[src/rtl/arm_mul_pkg.sv]
// Shared types and sizing for the long multiply unit.
// Build option LONG_MUL_EARLY_TERM_EN is consumed by long_mul_core.
package arm_mul_pkg;

    localparam int MUL_WIDTH = 32;
    localparam int REG_IDX_W = 4;
    localparam int CNT_W     = $clog2(MUL_WIDTH) + 1;

    typedef enum logic [1:0] {
        ST_IDLE = 2'd0,
        ST_CALC = 2'd1,
        ST_FIX  = 2'd2,
        ST_DONE = 2'd3
    } mul_state_e;

endpackage

[src/rtl/long_mul_core.sv]
// Radix-2 shift-add datapath: multiplicand/multiplier shift registers, 2*WIDTH accumulator, step counter.
// One multiplier bit per step, LSB first; 'last' flags the final step (LONG_MUL_EARLY_TERM_EN: also when the remaining multiplier bits are zero).
module long_mul_core
    import arm_mul_pkg::*;
#(
    parameter int WIDTH = MUL_WIDTH
) (
    input  logic                 clk,
    input  logic                 rst_n,
    input  logic                 load,
    input  logic                 step,
    input  logic [WIDTH-1:0]     op_a,
    input  logic [WIDTH-1:0]     op_b,
    output logic [2*WIDTH-1:0]   product,
    output logic                 last
);

    localparam int CW = $clog2(WIDTH) + 1;

    logic [2*WIDTH-1:0] mcand_q, mcand_d;
    logic [WIDTH-1:0]   mplier_q, mplier_d;
    logic [2*WIDTH-1:0] acc_q, acc_d;
    logic [CW-1:0]      cnt_q, cnt_d;

    always_comb begin
        mcand_d  = mcand_q;
        mplier_d = mplier_q;
        acc_d    = acc_q;
        cnt_d    = cnt_q;
        if (load) begin
            mcand_d  = {{WIDTH{1'b0}}, op_a};
            mplier_d = op_b;
            acc_d    = '0;
            cnt_d    = '0;
        end else if (step) begin
            acc_d    = acc_q + (mplier_q[0] ? mcand_q : '0);
            mcand_d  = mcand_q << 1;
            mplier_d = mplier_q >> 1;
            cnt_d    = cnt_q + 1'b1;
        end
    end

    // 'last' describes the step being taken this cycle, so the FSM can leave CALC on the same edge.
`ifdef LONG_MUL_EARLY_TERM_EN
    assign last = (cnt_q == CW'(WIDTH - 1)) || (mplier_q[WIDTH-1:1] == '0);
`else
    assign last = (cnt_q == CW'(WIDTH - 1));
`endif

    assign product = acc_q;

    always_ff @(posedge clk or negedge rst_n) begin
        if (!rst_n) begin
            mcand_q  <= '0;
            mplier_q <= '0;
            acc_q    <= '0;
            cnt_q    <= '0;
        end else begin
            mcand_q  <= mcand_d;
            mplier_q <= mplier_d;
            acc_q    <= acc_d;
            cnt_q    <= cnt_d;
        end
    end

endmodule

[src/rtl/long_mul_unit.sv]
// Iterative UMULL/SMULL/UMLAL/SMLAL unit driving the regfile dual-write port; latency WIDTH+2 cycles.
// Build option LONG_MUL_EARLY_TERM_EN makes latency variable (3..WIDTH+2); start is ignored while busy.
module long_mul_unit
    import arm_mul_pkg::*;
#(
    parameter int WIDTH = MUL_WIDTH
) (
    input  logic                  clk,
    input  logic                  reset,
    input  logic                  start,
    input  logic                  is_signed,
    input  logic                  accumulate,
    input  logic [WIDTH-1:0]      op_a,
    input  logic [WIDTH-1:0]      op_b,
    input  logic [WIDTH-1:0]      acc_lo,
    input  logic [WIDTH-1:0]      acc_hi,
    input  logic [REG_IDX_W-1:0]  rd_lo,
    input  logic [REG_IDX_W-1:0]  rd_hi,
    output logic                  busy,
    output logic                  done,
    output logic [WIDTH-1:0]      res_lo,
    output logic [WIDTH-1:0]      res_hi,
    output logic [REG_IDX_W-1:0]  wa3_32,
    output logic [REG_IDX_W-1:0]  wa3_64,
    output logic                  Src_64b,
    output logic                  flag_n,
    output logic                  flag_z
);

    mul_state_e           state_q, state_d;
    logic                 busy_q, busy_d;
    logic                 done_q, done_d;
    logic                 sign_q, sign_d;
    logic                 accum_q, accum_d;
    logic [2*WIDTH-1:0]   acc_q, acc_d;
    logic [REG_IDX_W-1:0] rd_lo_q, rd_lo_d;
    logic [REG_IDX_W-1:0] rd_hi_q, rd_hi_d;
    logic [REG_IDX_W-1:0] wa_lo_q, wa_lo_d;
    logic [REG_IDX_W-1:0] wa_hi_q, wa_hi_d;
    logic [WIDTH-1:0]     res_lo_q, res_lo_d;
    logic [WIDTH-1:0]     res_hi_q, res_hi_d;
    logic                 flag_n_q, flag_n_d;
    logic                 flag_z_q, flag_z_d;

    logic                 core_load;
    logic                 core_step;
    logic                 core_last;
    logic [2*WIDTH-1:0]   product;
    logic [2*WIDTH-1:0]   fix_val;
    logic [WIDTH-1:0]     a_abs;
    logic [WIDTH-1:0]     b_abs;

    // The most negative value negates to itself, which is its correct magnitude read as unsigned.
    assign a_abs = (is_signed && op_a[WIDTH-1]) ? (~op_a + 1'b1) : op_a;
    assign b_abs = (is_signed && op_b[WIDTH-1]) ? (~op_b + 1'b1) : op_b;

    long_mul_core #(.WIDTH(WIDTH)) u_core (
        .clk     (clk),
        .rst_n   (reset),
        .load    (core_load),
        .step    (core_step),
        .op_a    (a_abs),
        .op_b    (b_abs),
        .product (product),
        .last    (core_last)
    );

    always_comb begin
        fix_val = sign_q ? (~product + 1'b1) : product;
        if (accum_q) begin
            fix_val = fix_val + acc_q;
        end
    end

    always_comb begin
        state_d   = state_q;
        busy_d    = busy_q;
        done_d    = done_q;
        sign_d    = sign_q;
        accum_d   = accum_q;
        acc_d     = acc_q;
        rd_lo_d   = rd_lo_q;
        rd_hi_d   = rd_hi_q;
        wa_lo_d   = wa_lo_q;
        wa_hi_d   = wa_hi_q;
        res_lo_d  = res_lo_q;
        res_hi_d  = res_hi_q;
        flag_n_d  = flag_n_q;
        flag_z_d  = flag_z_q;
        core_load = 1'b0;
        core_step = 1'b0;
        case (state_q)
            ST_IDLE: begin
                if (start) begin
                    core_load = 1'b1;
                    sign_d    = is_signed & (op_a[WIDTH-1] ^ op_b[WIDTH-1]);
                    accum_d   = accumulate;
                    acc_d     = {acc_hi, acc_lo};
                    rd_lo_d   = rd_lo;
                    rd_hi_d   = rd_hi;
                    busy_d    = 1'b1;
                    state_d   = ST_CALC;
                end
            end
            ST_CALC: begin
                core_step = 1'b1;
                if (core_last) begin
                    state_d = ST_FIX;
                end
            end
            ST_FIX: begin
                res_lo_d = fix_val[WIDTH-1:0];
                res_hi_d = fix_val[2*WIDTH-1:WIDTH];
                flag_n_d = fix_val[2*WIDTH-1];
                flag_z_d = (fix_val == '0);
                wa_lo_d  = rd_lo_q;
                wa_hi_d  = rd_hi_q;
                done_d   = 1'b1;
                state_d  = ST_DONE;
            end
            ST_DONE: begin
                done_d  = 1'b0;
                busy_d  = 1'b0;
                state_d = ST_IDLE;
            end
            default: begin
                state_d = ST_IDLE;
            end
        endcase
    end

    always_ff @(posedge clk or negedge reset) begin
        if (!reset) begin
            state_q  <= ST_IDLE;
            busy_q   <= 1'b0;
            done_q   <= 1'b0;
            sign_q   <= 1'b0;
            accum_q  <= 1'b0;
            acc_q    <= '0;
            rd_lo_q  <= '0;
            rd_hi_q  <= '0;
            wa_lo_q  <= '0;
            wa_hi_q  <= '0;
            res_lo_q <= '0;
            res_hi_q <= '0;
            flag_n_q <= 1'b0;
            flag_z_q <= 1'b0;
        end else begin
            state_q  <= state_d;
            busy_q   <= busy_d;
            done_q   <= done_d;
            sign_q   <= sign_d;
            accum_q  <= accum_d;
            acc_q    <= acc_d;
            rd_lo_q  <= rd_lo_d;
            rd_hi_q  <= rd_hi_d;
            wa_lo_q  <= wa_lo_d;
            wa_hi_q  <= wa_hi_d;
            res_lo_q <= res_lo_d;
            res_hi_q <= res_hi_d;
            flag_n_q <= flag_n_d;
            flag_z_q <= flag_z_d;
        end
    end

    // When rd_lo == rd_hi the regfile commits wa3_64 after wa3_32, so the high word lands.
    assign busy    = busy_q;
    assign done    = done_q;
    assign Src_64b = done_q;
    assign res_lo  = res_lo_q;
    assign res_hi  = res_hi_q;
    assign wa3_32  = wa_lo_q;
    assign wa3_64  = wa_hi_q;
    assign flag_n  = flag_n_q;
    assign flag_z  = flag_z_q;

endmodule

[config.mk]
export PLATFORM = ihp-sg13g2
export DESIGN_NAME = long_mul_unit
export DESIGN_NICKNAME = d
export VERILOG_FILES = /design/src/rtl/arm_mul_pkg.sv /design/src/rtl/long_mul_core.sv /design/src/rtl/long_mul_unit.sv
export SDC_FILE = /design/constraint.sdc
export NUM_CORES = 1
export LEC_CHECK = 0
export ABC_AREA = 1
export BUFFER_PORTS_ARGS = -buffer_cell sg13g2_buf_2
export CELL_PAD_IN_SITES_DETAIL_PLACEMENT = 0
export CELL_PAD_IN_SITES_GLOBAL_PLACEMENT = 2
export CORE_MARGIN = 17
export CORE_UTILIZATION = 38
export DETAILED_ROUTE_END_ITERATION = 10
export GPL_TIMING_DRIVEN = 1
export PLACE_DENSITY_LB_ADDON = 0.1
export REMOVE_ABC_BUFFERS = 1
export SYNTH_ARGS = -nofsm -noshare
export SYNTH_HDL_FRONTEND = slang
export SYNTH_SLANG_ARGS = --single-unit
[constraint.sdc]
create_clock -name clk -period 5 [get_ports clk]
set_clock_uncertainty 0.15 [all_clocks]
set_input_delay 0.25 -clock clk [delete_from_list [all_inputs] [get_ports clk]]
set_output_delay 0.25 -clock clk [all_outputs]
set_load 0.01 [all_outputs]
**Word level (Yosys, flattened, before mapping)**

Index checks and enable logic that the tools add are counted.

- Bits in registers: 318
- Input port bits: 141
- Output and inout bits: 77

- Add/sub/neg operators: 6
- Equal/unequal tests: 6
- Muxes and demuxes: 22
- Bitwise operators: 5
- Reduce and logical (&&, ||, !) cells: 10

Operator list:

| kind | number |
|---|---|
| $mux W64 | 7 |
| $add A64 B64 Y64 | 2 |
| $mux W32 | 4 |
| $add A32 B1 Y32 const B | 2 |
| $add A64 B1 Y64 const B | 1 |
| $logic_not A64 Y1 | 1 |
| $not A32 Y32 | 2 |
| $not A64 Y64 | 1 |
| $mux W6 | 2 |
| $pmux W2 S4 | 1 |
| $add A6 B1 Y6 const B | 1 |
| $eq A6 B5 Y1 const B | 1 |
| $reduce_and A2 Y1 | 3 |
| $reduce_bool A2 Y1 | 3 |
| $eq A2 B2 Y1 const B | 2 |
| $mux W1 | 4 |
| $mux W2 | 2 |
| $ne A2 B2 Y1 const B | 2 |
| $pmux W1 S2 | 2 |
| $eq A2 B1 Y1 const B | 1 |
| $logic_and A1 B1 Y1 | 2 |
| $logic_not A2 Y1 | 1 |
| $and A1 B1 Y1 | 1 |
| $xor A1 B1 Y1 | 1 |

**Logic depth before layout (Yosys ltp)**

Gate-level depths: netlist of the first run.

- Word-level depth: 6
- Mapped depth: 60
- Depth with buffers taken out: 59

**Cells and area by module**

Synthesis of the first run repeated with hierarchy kept, for this count alone.

- Cells, all modules: 3,226
- Area, all modules: 40,531.7 um^2

Modules (own cells, without submodules):

| module | instances | cells an instance | area each (um^2) | seq. area each (um^2) |
|---|---|---|---|---|
| long_mul_unit | 1 | 1,806 | 21,966.8 | 7,397.3 |
| long_mul_core | 1 | 1,420 | 18,564.9 | 8,132.1 |

**Least setup slack after synthesis of the first run**

Ideal clock, no wire load.

- Kind: flip-flop to flip-flop
- From: register u_core.acc_q[1], in the netlist u_core.product[1]
- To: register flag_z_q, in the netlist flag_z
- Library setup time: 0.117 ns
- Arrival: 4.319 ns
- Required time: 4.733 ns
- Path slack: 0.414 ns
- Stages on the path, launching flop included: 51
- Cell sequence: dfrbpq_1 -> buf_8 -> nor2_2 -> nand3_1 -> nor2_2 -> nand4_1 -> nand2b_2 -> nor2_2 -> nand2_2 -> nor2_2 -> nand3_1 -> nor2_2 -> nand4_1 -> nand3b_1 -> nor2_2 -> nand3_1 -> nor3_2 -> nand2_2 -> [... 15 more ...] -> inv_2 -> nand2b_2 -> nand2_2 -> nor2_2 -> inv_2 -> nor3_1 -> nand2_2 -> nand2_2 -> nand2_1 -> nand2_2 -> nand2_1 -> nand2_1 -> nand2_1 -> nand3_1 -> nand2_1 -> nor3_2 -> nand3_1 -> nand2_2

- Word-level cells in the longest chain between the ends: 6

RTL lines:

| what | RTL line | source |
|---|---|---|
| from (decl) | long_mul_core.sv:22 | `logic [2*WIDTH-1:0] acc_q, acc_d;` |
| from (signal assigned) | long_mul_core.sv:56 | `acc_q <= '0;` |
| from (signal assigned) | long_mul_core.sv:61 | `acc_q <= acc_d;` |
| $not A64 Y64 | long_mul_unit.sv:69 | `fix_val = sign_q ? (~product + 1'b1) : product;` |
| $add A64 B1 Y64 | long_mul_unit.sv:69 |  |
| $mux W64 * | long_mul_unit.sv:69 |  |
| $add A64 B64 Y64 | long_mul_unit.sv:71 | `fix_val = fix_val + acc_q;` |
| $mux W64 * | long_mul_unit.sv:70 | `if (accum_q) begin` |
| $logic_not A64 Y1 * | long_mul_unit.sv:115 | `flag_z_d = (fix_val == '0);` |
| to (signal assigned) | long_mul_unit.sv:162 | `flag_z_q <= flag_z_d;` |
| to (decl) | long_mul_unit.sv:43 | `logic flag_z_q, flag_z_d;` |

Every way passes the cells marked *; elsewhere a longest branch is shown, timed or not.
A chain may end at the register's enable or synchronous reset.

**Worst setup path in the final report of the first run**

Same ends and word-level chain as after synthesis.

==> results of run 1 <==
==> synthesized netlist by cell type, drive strengths merged <==
library cell  instances
a21o                 14
a21oi               293
a221oi                5
a22oi                67
and2                 37
and3                  9
and4                  1
buf                 158
dfrbpq              317
inv                 427
mux2                 43
nand2               556
nand2b               75
nand3               154
nand3b               29
nand4                 6
nor2                388
nor2b                41
nor3                 94
nor4                  7
o21ai               346
or2                   3
xnor2               104
xor2                 10
==> per-stage QoR <==
stage,setup WS (ps),area [µm²],utilization,cells,hold WS (ps)
2_1_floorplan,-6673,38480,-,3026,106.9
3_3_place_gp,-40.43,42690,0.4101,3549,118.7
3_5_place_dp,-88.65,42690,0.4101,3549,132.6
4_1_cts,6.490,46290,0.4446,3685,7.366
5_1_grt,-604.2,47080,0.4523,3740,17.57
6_report,-86.86,47080,0.4523,3740,56.91
==> cells in the final DEF (no fill, tap or decap), types with 7 or more instances in the layout <==
| cell type | n |
|---|---|
| nor3_2 | 7 |
| a22oi_1 | 67 |
| inv_1 | 396 |
| nand2b_2 | 9 |
| o21ai_1 | 346 |
| nand2_1 | 487 |
| xnor2_1 | 104 |
| nand3b_1 | 29 |
| a21oi_1 | 281 |
| a21oi_2 | 12 |
| inv_2 | 29 |
| nor3_1 | 87 |
| a21o_1 | 14 |
| nor2_2 | 36 |
| buf_16 | 49 |
| dlygate4sd3_1 | 78 |
| nor2b_1 | 31 |
| buf_2 | 225 |
| nand3_1 | 154 |
| nor2b_2 | 10 |
| buf_1 | 358 |
| xor2_1 | 10 |
| and3_1 | 9 |
| and2_1 | 37 |
| nand2_2 | 69 |
| nand2b_1 | 66 |
| nor2_1 | 352 |
| mux2_1 | 43 |
| dfrbpq_1 | 315 |
==> flip-flops by register name, summed over array words and instances, names as in the netlist, 6 cells and up <==
signal	flops
acc_q	64
u_core.mplier_q	32
res_hi	32
u_core.product	64
res_lo	32
u_core.cnt_q	6
u_core.mcand_q	64
==> final cells by class <==
type                            instances  area [µm²]
Clock buffer                           50        2246
Fill cell                            6648       57020
Timing Repair Buffer                  664        5957
Inverter                              427        2388
Sequential cell                       317       15530
Multi-Input combinational cell       2282       20960
==> critical path: cells and delay by family, from the launching register on <==
| family | cells | cell delay, ps |
|---|---|---|
| xor gates and xnor gates | 1 | 160 |
| DFF | 1 | 180 |
| AOI/OAI and AO/OA | 2 | 340 |
| buffers and inverters | 2 | 80 |
| and+or+nand+nor | 43 | 4030 |
==> final timing paths <==
check / end / start
worst max register to register: flag_z / u_core.product[1]
worst min-delay path: u_core.mcand_q[11] / op_a[11]
min in group asynchronous: u_core.mcand_q[60] / reset
worst max-delay path: flag_z / u_core.product[1]
max in group asynchronous: wa3_64[1] / reset
worst min register to register: wa3_32[3] / rd_lo_q[3]
==> cells by family after synthesis <==
| family | Yosys count |
|---|---|
| DFF | 317 |
| xor gates and xnor gates | 114 |
| and+or+nand+nor | 1400 |
| muxes | 43 |
| buffers and inverters | 585 |
| AOI/OAI and AO/OA | 725 |
==> layer usage <==
| metal | track usage | wire, µm | up-vias |
|---|---|---|---|
| Metal1 | - | - | 11659 |
| Metal2 | 0.2040 | 46400 | 9669 |
| Metal3 | 0.1653 | 44690 | 267 |
| Metal4 | 0.0007207 | 1533 | 4 |
| Metal5 | 0 | 36 | - |
==> repair_timing <==
item | CTS | global route
setup endpoints to repair | 1 | 32
resized for setup | 4 | 103
endpoints found under the hold margin | 78 | 0
hold buffers | 78 | 0
setup buffers | 8 | 55
pin swaps | 3 | 56
==> out/results.ini, run 1 <==
[logic_synthesis]
yosysTopAreaCellShare = 0.3883
seq_area_frac_synth = 0.3883
synth-xor-area-share = 0.04137
yosys_warnings = 1
synth_compound_area_frac = 0.1695
yosys.area.top_type = dfrbpq_1
ys_types = 35
synth-seq-cells = 317
synth_area_um2 = 40000
yosys.area_share.simple = 0.2841
synth.area.top_cells = dfrbpq_1 (39%), nand2_1 (9.7%), o21ai_1 (7.8%), nor2_1 (6.8%), a21oi_1 (6.6%)
synth_comb_area_leader = simple AND/OR/NAND/NOR gates
synthMuxAreaShare = 0.01951
netlist_instances = 3184
syn_avg_cell_area_um2 = 12.56

[detailed_routing]
dr.pass1.iters = 5
first_iter_violations = 886
finalWirelength_mm = 92.66
ant_nets = 0
wl_per_cell_um = 24.78
drc = 0
via_per_inst = 5.775
vias = 21599

[clocking]
clock_latency_ps = 280
cts_max_level = 3
root_buffer = buf_16
cts_made_buffers = 49
tritoncts = done
numClockSinks = 317
clkSlewWorstSetupHoldPaths_ps = 30
cts_buffer_depth = 3

[worst_setup_path]
worst_ep_required_time_ps = 5020
cpMostUsedCell = nand2_2
start_kind = register
critPathMaxFanout = 4
rrSetupSlack_ps = -90
slowest_delay_ps = 190
cp.arrival_ps = 5100
crit_path_top_delay_cell = nand3b_1
crit_path_end_kind = register
reg2reg_depth = 48
critPathKind = reg -> reg

[layout]
diodes = 0
area_growth_pct = 17.71
nets = 3882
drive_gt1_frac = 0.1217

[outcome]
status = finished, violations left
violations = negative setup slack

[floorplanning]
die_h_um = 358.4
core_um2 = 104100
std_cell_rows = 85
taps = 0
die_area_um2 = 128500
initial_core_util = 0.3842
die_x_um = 358.4
ios = 218

[timing]
fin_crit_ps = 5087
hold_violations = 0
drv_fanout = 0
final_max_slew_viol_count = 0
final.setup.tns_ps = -144.4
final.setup.worst_slack_ps = -86.86
timing.fmax_mhz = 196.6
setup_violations = 3
post-route-period-util = 1.017
rsz0062_at_grt = true
tightest_slew_ps = 489.0
slew_headroom = 0.8050

[global_routing]
grt_usage = 0.09176
grt_overflow = 0
grt_pass1_wl_mm = 142.3
grt_start_max_net_pins = 9
antenna_found_initial = 1
grt_pass1_vias = 22166

[placement]
gp_congestion = 0.5696
dp_hpwl_mm = 75.11
port_buffers = 217

[flow_run]
drv_cap = 0

[worst_hold_path]
hold_path_class = in -> reg
min_path_cells = 3

Power of run 1 is left out: the tool's default activity adds up to more than one toggle a clock period on the data nets, which glitch-free logic cannot reach.
==> run 2: changes to the inputs <==
Settings changed: CORE_UTILIZATION 38 to 30.
==> run 2 against run 1 <==
  * Global-route usage is 1.3 points lower
  * Non-clock buffer count is 94 higher
  * The run still ends with negative setup slack unresolved
  * Hold slack better by 16 ps
  * Cell area is 2.0% higher
  * Worst setup slack better by 43 ps
  * Maximum frequency is 0.86% higher
  * Critical path depth is 2 higher
  * Critical endpoint unchanged
  * Cell count is 2.6% higher
  * Sequential cell count stayed put
  * First-iteration DRC count is 12% lower
==> out/results.ini, run 2 (same netlist as run 1, synthesis figures left out) <==
[outcome]
status = finished, violations left
violations = negative setup slack

[detailed_routing]
first_iter_violations = 778
wl_per_cell_um = 25.75
finalWirelength_mm = 98.80
dr.pass1.iters = 5
ant_nets = 0
drc = 0
vias = 21907
via_per_inst = 5.709

[worst_hold_path]
hold_path_class = in -> reg
hold_start = op_b[28]

[layout]
fillCellCount = 8945
drive_gt1_frac = 0.1317
final_cell_mix = nand2_1 (453), buf_1 (433), inv_1 (398)
final_common_cell = nand2_1
area_growth_pct = 20.11
nets = 3976

[global_routing]
grt_pass1_wl_mm = 150.8
grt_usage = 0.07870
grt_pass1_vias = 22706
antenna_found_initial = 0
grt_overflow = 0
grt_start_max_net_pins = 9

[timing]
rsz0062_at_grt = true
final.setup.worst_slack_ps = -43.52
tightest_slew_ps = 507.9
hold_violations = 0
timing.fmax_mhz = 198.3
slew_headroom = 0.7974
fin_crit_ps = 5044
setup_violations = 1
final_max_slew_viol_count = 0
drv_fanout = 0
post-route-period-util = 1.009

[worst_setup_path]
cpMostUsedCell = buf_1
crit_path_end_kind = register
worst_ep_required_time_ps = 5020
cp.arrival_ps = 5060
r2r_start = u_core.product[1]
start_kind = register
critPathMaxFanout = 4
rrSetupSlack_ps = -40
critPathKind = reg -> reg
crit_path_top_delay_cell = dfrbpq_2
cp-startpoint = u_core.product[1]
slowest_delay_ps = 180

[floorplanning]
die_h_um = 399.1
taps = 0
initial_core_util = 0.3022
std_cell_rows = 96
die_area_um2 = 159300
die_x_um = 399.1
ios = 218
core_um2 = 132400

[clocking]
clock_latency_ps = 290
root_buffer = buf_16
clkSlewWorstSetupHoldPaths_ps = 30
numClockSinks = 317
cts_made_buffers = 49
cts_buffer_depth = 3
tritoncts = done
cts_max_level = 3

[placement]
gp_congestion = 0.5232
port_buffers = 217
dp_hpwl_mm = 80.40
dp_slack_ps = -302.9

[flow_run]
drv_cap = 0

## run 2: cell count changes in the layout (fill, tap and decap cells not counted), sizes merged
cell	delta
antennanp	+3
buf	+87
dlygate4sd3	+7
## run 2: timing repair
item,in CTS,in global routing
hold buffers,85,0
pin swaps,3,38
endpoints found under the setup margin,4,33
endpoints found under the hold margin,85,0
setup buffers,5,71
resized for setup,11,145
## run 2: final timing paths
| kind | cells after the start | end |
|---|---|---|
| hold reg to reg | 1 | u_core.cnt_q[5] |
| hold / removal | 3 | u_core.mplier_q[28] |
| min in group asynchronous | 1 | u_core.cnt_q[4] |
| setup reg to reg | 50 | flag_z |
| max in group asynchronous | 6 | res_hi[25] |
| setup / recovery | 50 | flag_z |
## run 2: per-layer routing
layer	part of all wire	wire, µm	GRT usage
Metal4	0.014	1376	0.0002624
Metal5	0.00030	30	0
Metal2	0.51	50760	0.1794
Metal3	0.47	46640	0.1385
## run 2: stage by stage
step,instances,TNS (ps),hold slack (ps),util,instance area [µm²]
floorplan,3026,-1002100,106.9,-,38480
global placement,3627,-322.6,124.7,0.3267,43250
detailed placement,3627,-485.7,128.4,0.3267,43250
CTS,3767,-36.35,7.053,0.3548,46970
global route,3834,-3283,13.43,0.3628,48030
finish,3837,-43.52,72.96,0.3629,48040
## run 2: layout make-up
class	count	area, µm²	share of cell area
diodes	3	16.33	0.0003399
flip-flops and latches	317	15530	0.3234
multi-input cells	2282	21130	0.4398
repair buffers	758	6733	0.1401
inverters	427	2384	0.04962
clock buffers	50	2246	0.04675
## run 2: critical path: cells and delay by family (launching register included)
kind                      cells  cell delay (ps)
xor gates and xnor gates      1              170
DFF                           1              180
AOI/OAI and AO/OA             3              280
buffers and inverters        15             1130
and+or+nand+nor              31             2990
Power of run 2 is left out for the same reason.
==> run 3: changes to the inputs <==
Settings changed: ABC_AREA 1 to default.
==> run 3 against run 2 <==
  * Largest cell class unchanged
  * Synthesized area up 34%
  * Count of clock-buffer cells in the layout down 1
  * The run now ends clean
  * Sequential share of layout area fell by 6.3 points
==> out/results.ini, run 3 <==
[outcome]
status = finished, final reports clean

[detailed_routing]
finalWirelength_mm = 157.3
first_iter_violations = 1583
vias = 30639
dr.pass1.iters = 4
wl_per_cell_um = 33.30
drc = 0
ant_nets = 0
via_per_inst = 6.486

[floorplanning]
core_um2 = 176800
initial_core_util = 0.3022
die_h_um = 456.1
taps = 0
std_cell_rows = 111
die_x_um = 456.1
ios = 218
die_area_um2 = 208000

[layout]
drive_gt1_frac = 0.06839
area_growth_pct = 11.42
final_common_cell = o21ai_1
final_cells = 4724
nets = 4864
final_cell_mix = o21ai_1 (641), buf_1 (525), nand2_1 (495)

[logic_synthesis]
synth_ff_type = dfrbpq_1
seq_area_frac_synth = 0.2906
synth.area.top_cells = dfrbpq_1 (29%), o21ai_1 (11%), xnor2_1 (7.2%), nand2_1 (6.7%), buf_1 (6.3%)
synth-seq-cells = 317
syn_avg_cell_area_um2 = 12.35
netlist_instances = 4329
ys_top_cells_by_count = o21ai_1 (641), nand2_1 (497), buf_1 (465)
yosysTopAreaCellShare = 0.2906
synth_area_um2 = 53440
yosys_warnings = 1
ys_types = 34
yosys.area.top_type = dfrbpq_1
synth.most_common_cell = o21ai_1

[worst_setup_path]
critPathBufInv = 5
worst_ep_required_time_ps = 5030
start_kind = register
rrSetupSlack_ps = 380
crit_path_top_delay_cell = a221oi_1
crit_path_end_kind = register
cpLargestDelayFamily = compound AO/OA/AOI/OAI gates
cp-endpoint = flag_z
r2r_start = u_core.product[1]
cpMostUsedCell = o21ai_1
cp-startpoint = u_core.product[1]
reg2reg_depth = 27
cp.arrival_ps = 4650
rr_endpoint = flag_z
critPathKind = reg -> reg
path_depth = 27
slowest_delay_ps = 360
critPathMaxFanout = 8

[clocking]
tritoncts = done
cts_made_buffers = 49
cts_max_level = 3
clkSlewWorstSetupHoldPaths_ps = 30
numClockSinks = 317
clock_latency_ps = 300
root_buffer = buf_16
cts_buffer_depth = 3

[global_routing]
antenna_found_initial = 2
grt_pass1_wl_mm = 234.2
grt_overflow = 0
grt_pass1_vias = 32051
grt_start_max_net_pins = 9
grt_usage = 0.09589

[power_and_ir_drop]
max-vdd-ir-drop_mv = 16.76
pwr-share-seq = 0.298
leakage_nw = 7530
power.switching_mw = 8.494
intPower_mw = 9.959
p_sw_frac = 0.4601
power_frac_comb = 0.578
power.density_nw_per_um2 = 310.0
clockPowerShare = 0.124

[timing]
timing.fmax_mhz = 216.6
final.setup.worst_slack_ps = 382.2
post-route-period-util = 0.9236
fin_crit_ps = 4618
slew_headroom = 0.7598
hold_violations = 0
drv_fanout = 0
tightest_slew_ps = 602.4
final_max_slew_viol_count = 0
setup_violations = 0

[placement]
gp_congestion = 0.4927
dpl.cell_count = 4502
dp_hpwl_mm = 129.7
port_buffers = 217
dp_slack_ps = 70.74

[worst_hold_path]
hold_path_class = in -> reg

[flow_run]
drv_cap = 0

[run 3: cell count changes after synthesis, sizes merged, moves of 79 or more]
cell,delta
xnor2,+161
o21ai,+295
xor2,+95
nand4,+79
buf,+409
inv,-249
nor2,-99
[run 3: stage by stage]
step	setup TNS (ps)	power (mW)	utilization	hold WS, ps	instance area [µm²]
after detailed placement	0	16.06	0.3097	124.9	54760
after global routing	-3.890	20.01	0.3367	12.92	59550
after CTS	0	18.45	0.3346	0.3899	59170
final	0	18.46	0.3368	74.93	59550
after floorplan	-89810	12.23	-	116.9	48900
after global placement	0	16.20	0.3097	123.3	54760
[run 3: power groups by stage]
stage / Clock, mW / Sequential (mW) / Combinational [mW]
floorplan: 0 / 5.79 / 6.45
global placement: 0 / 5.54 / 10.7
detailed placement: 0 / 5.54 / 10.5
CTS: 2.31 / 5.51 / 10.6
global route: 2.42 / 5.63 / 12.0
finish: 2.29 / 5.50 / 10.7
[run 3: kinds of logic (layout without fill, tap and decap cells)]
| kind of cell | count (synthesis) | in the layout | share of synthesized area |
|---|---|---|---|
| DFF | 317 | 317 | 0.2906 |
| muxes | 48 | 48 | 0.01630 |
| xor gates and xnor gates | 370 | 370 | 0.1005 |
| AOI/OAI and AO/OA | 1175 | 1175 | 0.2159 |
| and+or+nand+nor | 1674 | 1674 | 0.2736 |
| other | 0 | 1 | 0 |
| buffers and inverters | 745 | 1139 | 0.1031 |
[run 3: layout make-up]
type | count | area (µm²)
Fill cell | 12109 | 117300
Multi-Input combinational cell | 3267 | 32470
Sequential cell | 317 | 15530
Timing Repair Buffer | 910 | 8346
Clock buffer | 49 | 2223
Inverter | 178 | 968.9
Clock inverter | 2 | 12.70
Antenna cell | 1 | 5.443
[run 3: worst min-delay path by stage]
stage                             from                  end  slack, ps  depth (start not counted)
floorplan           u_core.mcand_q[63]   u_core.mcand_q[63]        120                          2
global placement             res_hi[4]            res_hi[4]        120                          2
detailed placement          res_hi[24]           res_hi[24]        120                          2
CTS                            op_a[1]    u_core.mcand_q[1]        0.4                          3
global route                   op_a[1]    u_core.mcand_q[1]         10                          3
finish                       is_signed  u_core.mplier_q[31]         70                          3
[run 3: what timing repair did]
action | CTS | global route
setup endpoints to repair | 0 | 3
resized for setup | 0 | 10
setup buffers | 0 | 36
hold endpoints to repair | 133 | 1
hold buffers | 133 | 1
[run 3: layer usage]
metal,track usage,wire (µm),vias up
Metal2,0.2113,76650,14430
Metal1,-,-,15803
Metal3,0.1741,77940,404
Metal4,0.0009357,2701,2
Metal5,0,4,-
[run 3: worst register-to-register path: stages, from the launching register on]
cell and delay [ps]:
dfrbpq_1 250, buf_1 160, o21ai_1 100, xor2_1 140, and3_1 120, a221oi_1 310
a21oi_1 290, a221oi_1 360, o21ai_1 200, nand4_1 110, nand4_1 130, buf_2 130
nand2_1 90, nand4_1 140, buf_4 120, a221oi_1 130, buf_1 130, o21ai_1 150
a221oi_1 250, buf_1 130, a21oi_1 70, o21ai_1 140, and3_1 140, o21ai_1 70
xnor2_1 130, nor2_1 100, and4_1 180, a21o_1 100
(Power assumes the default switching activity.)
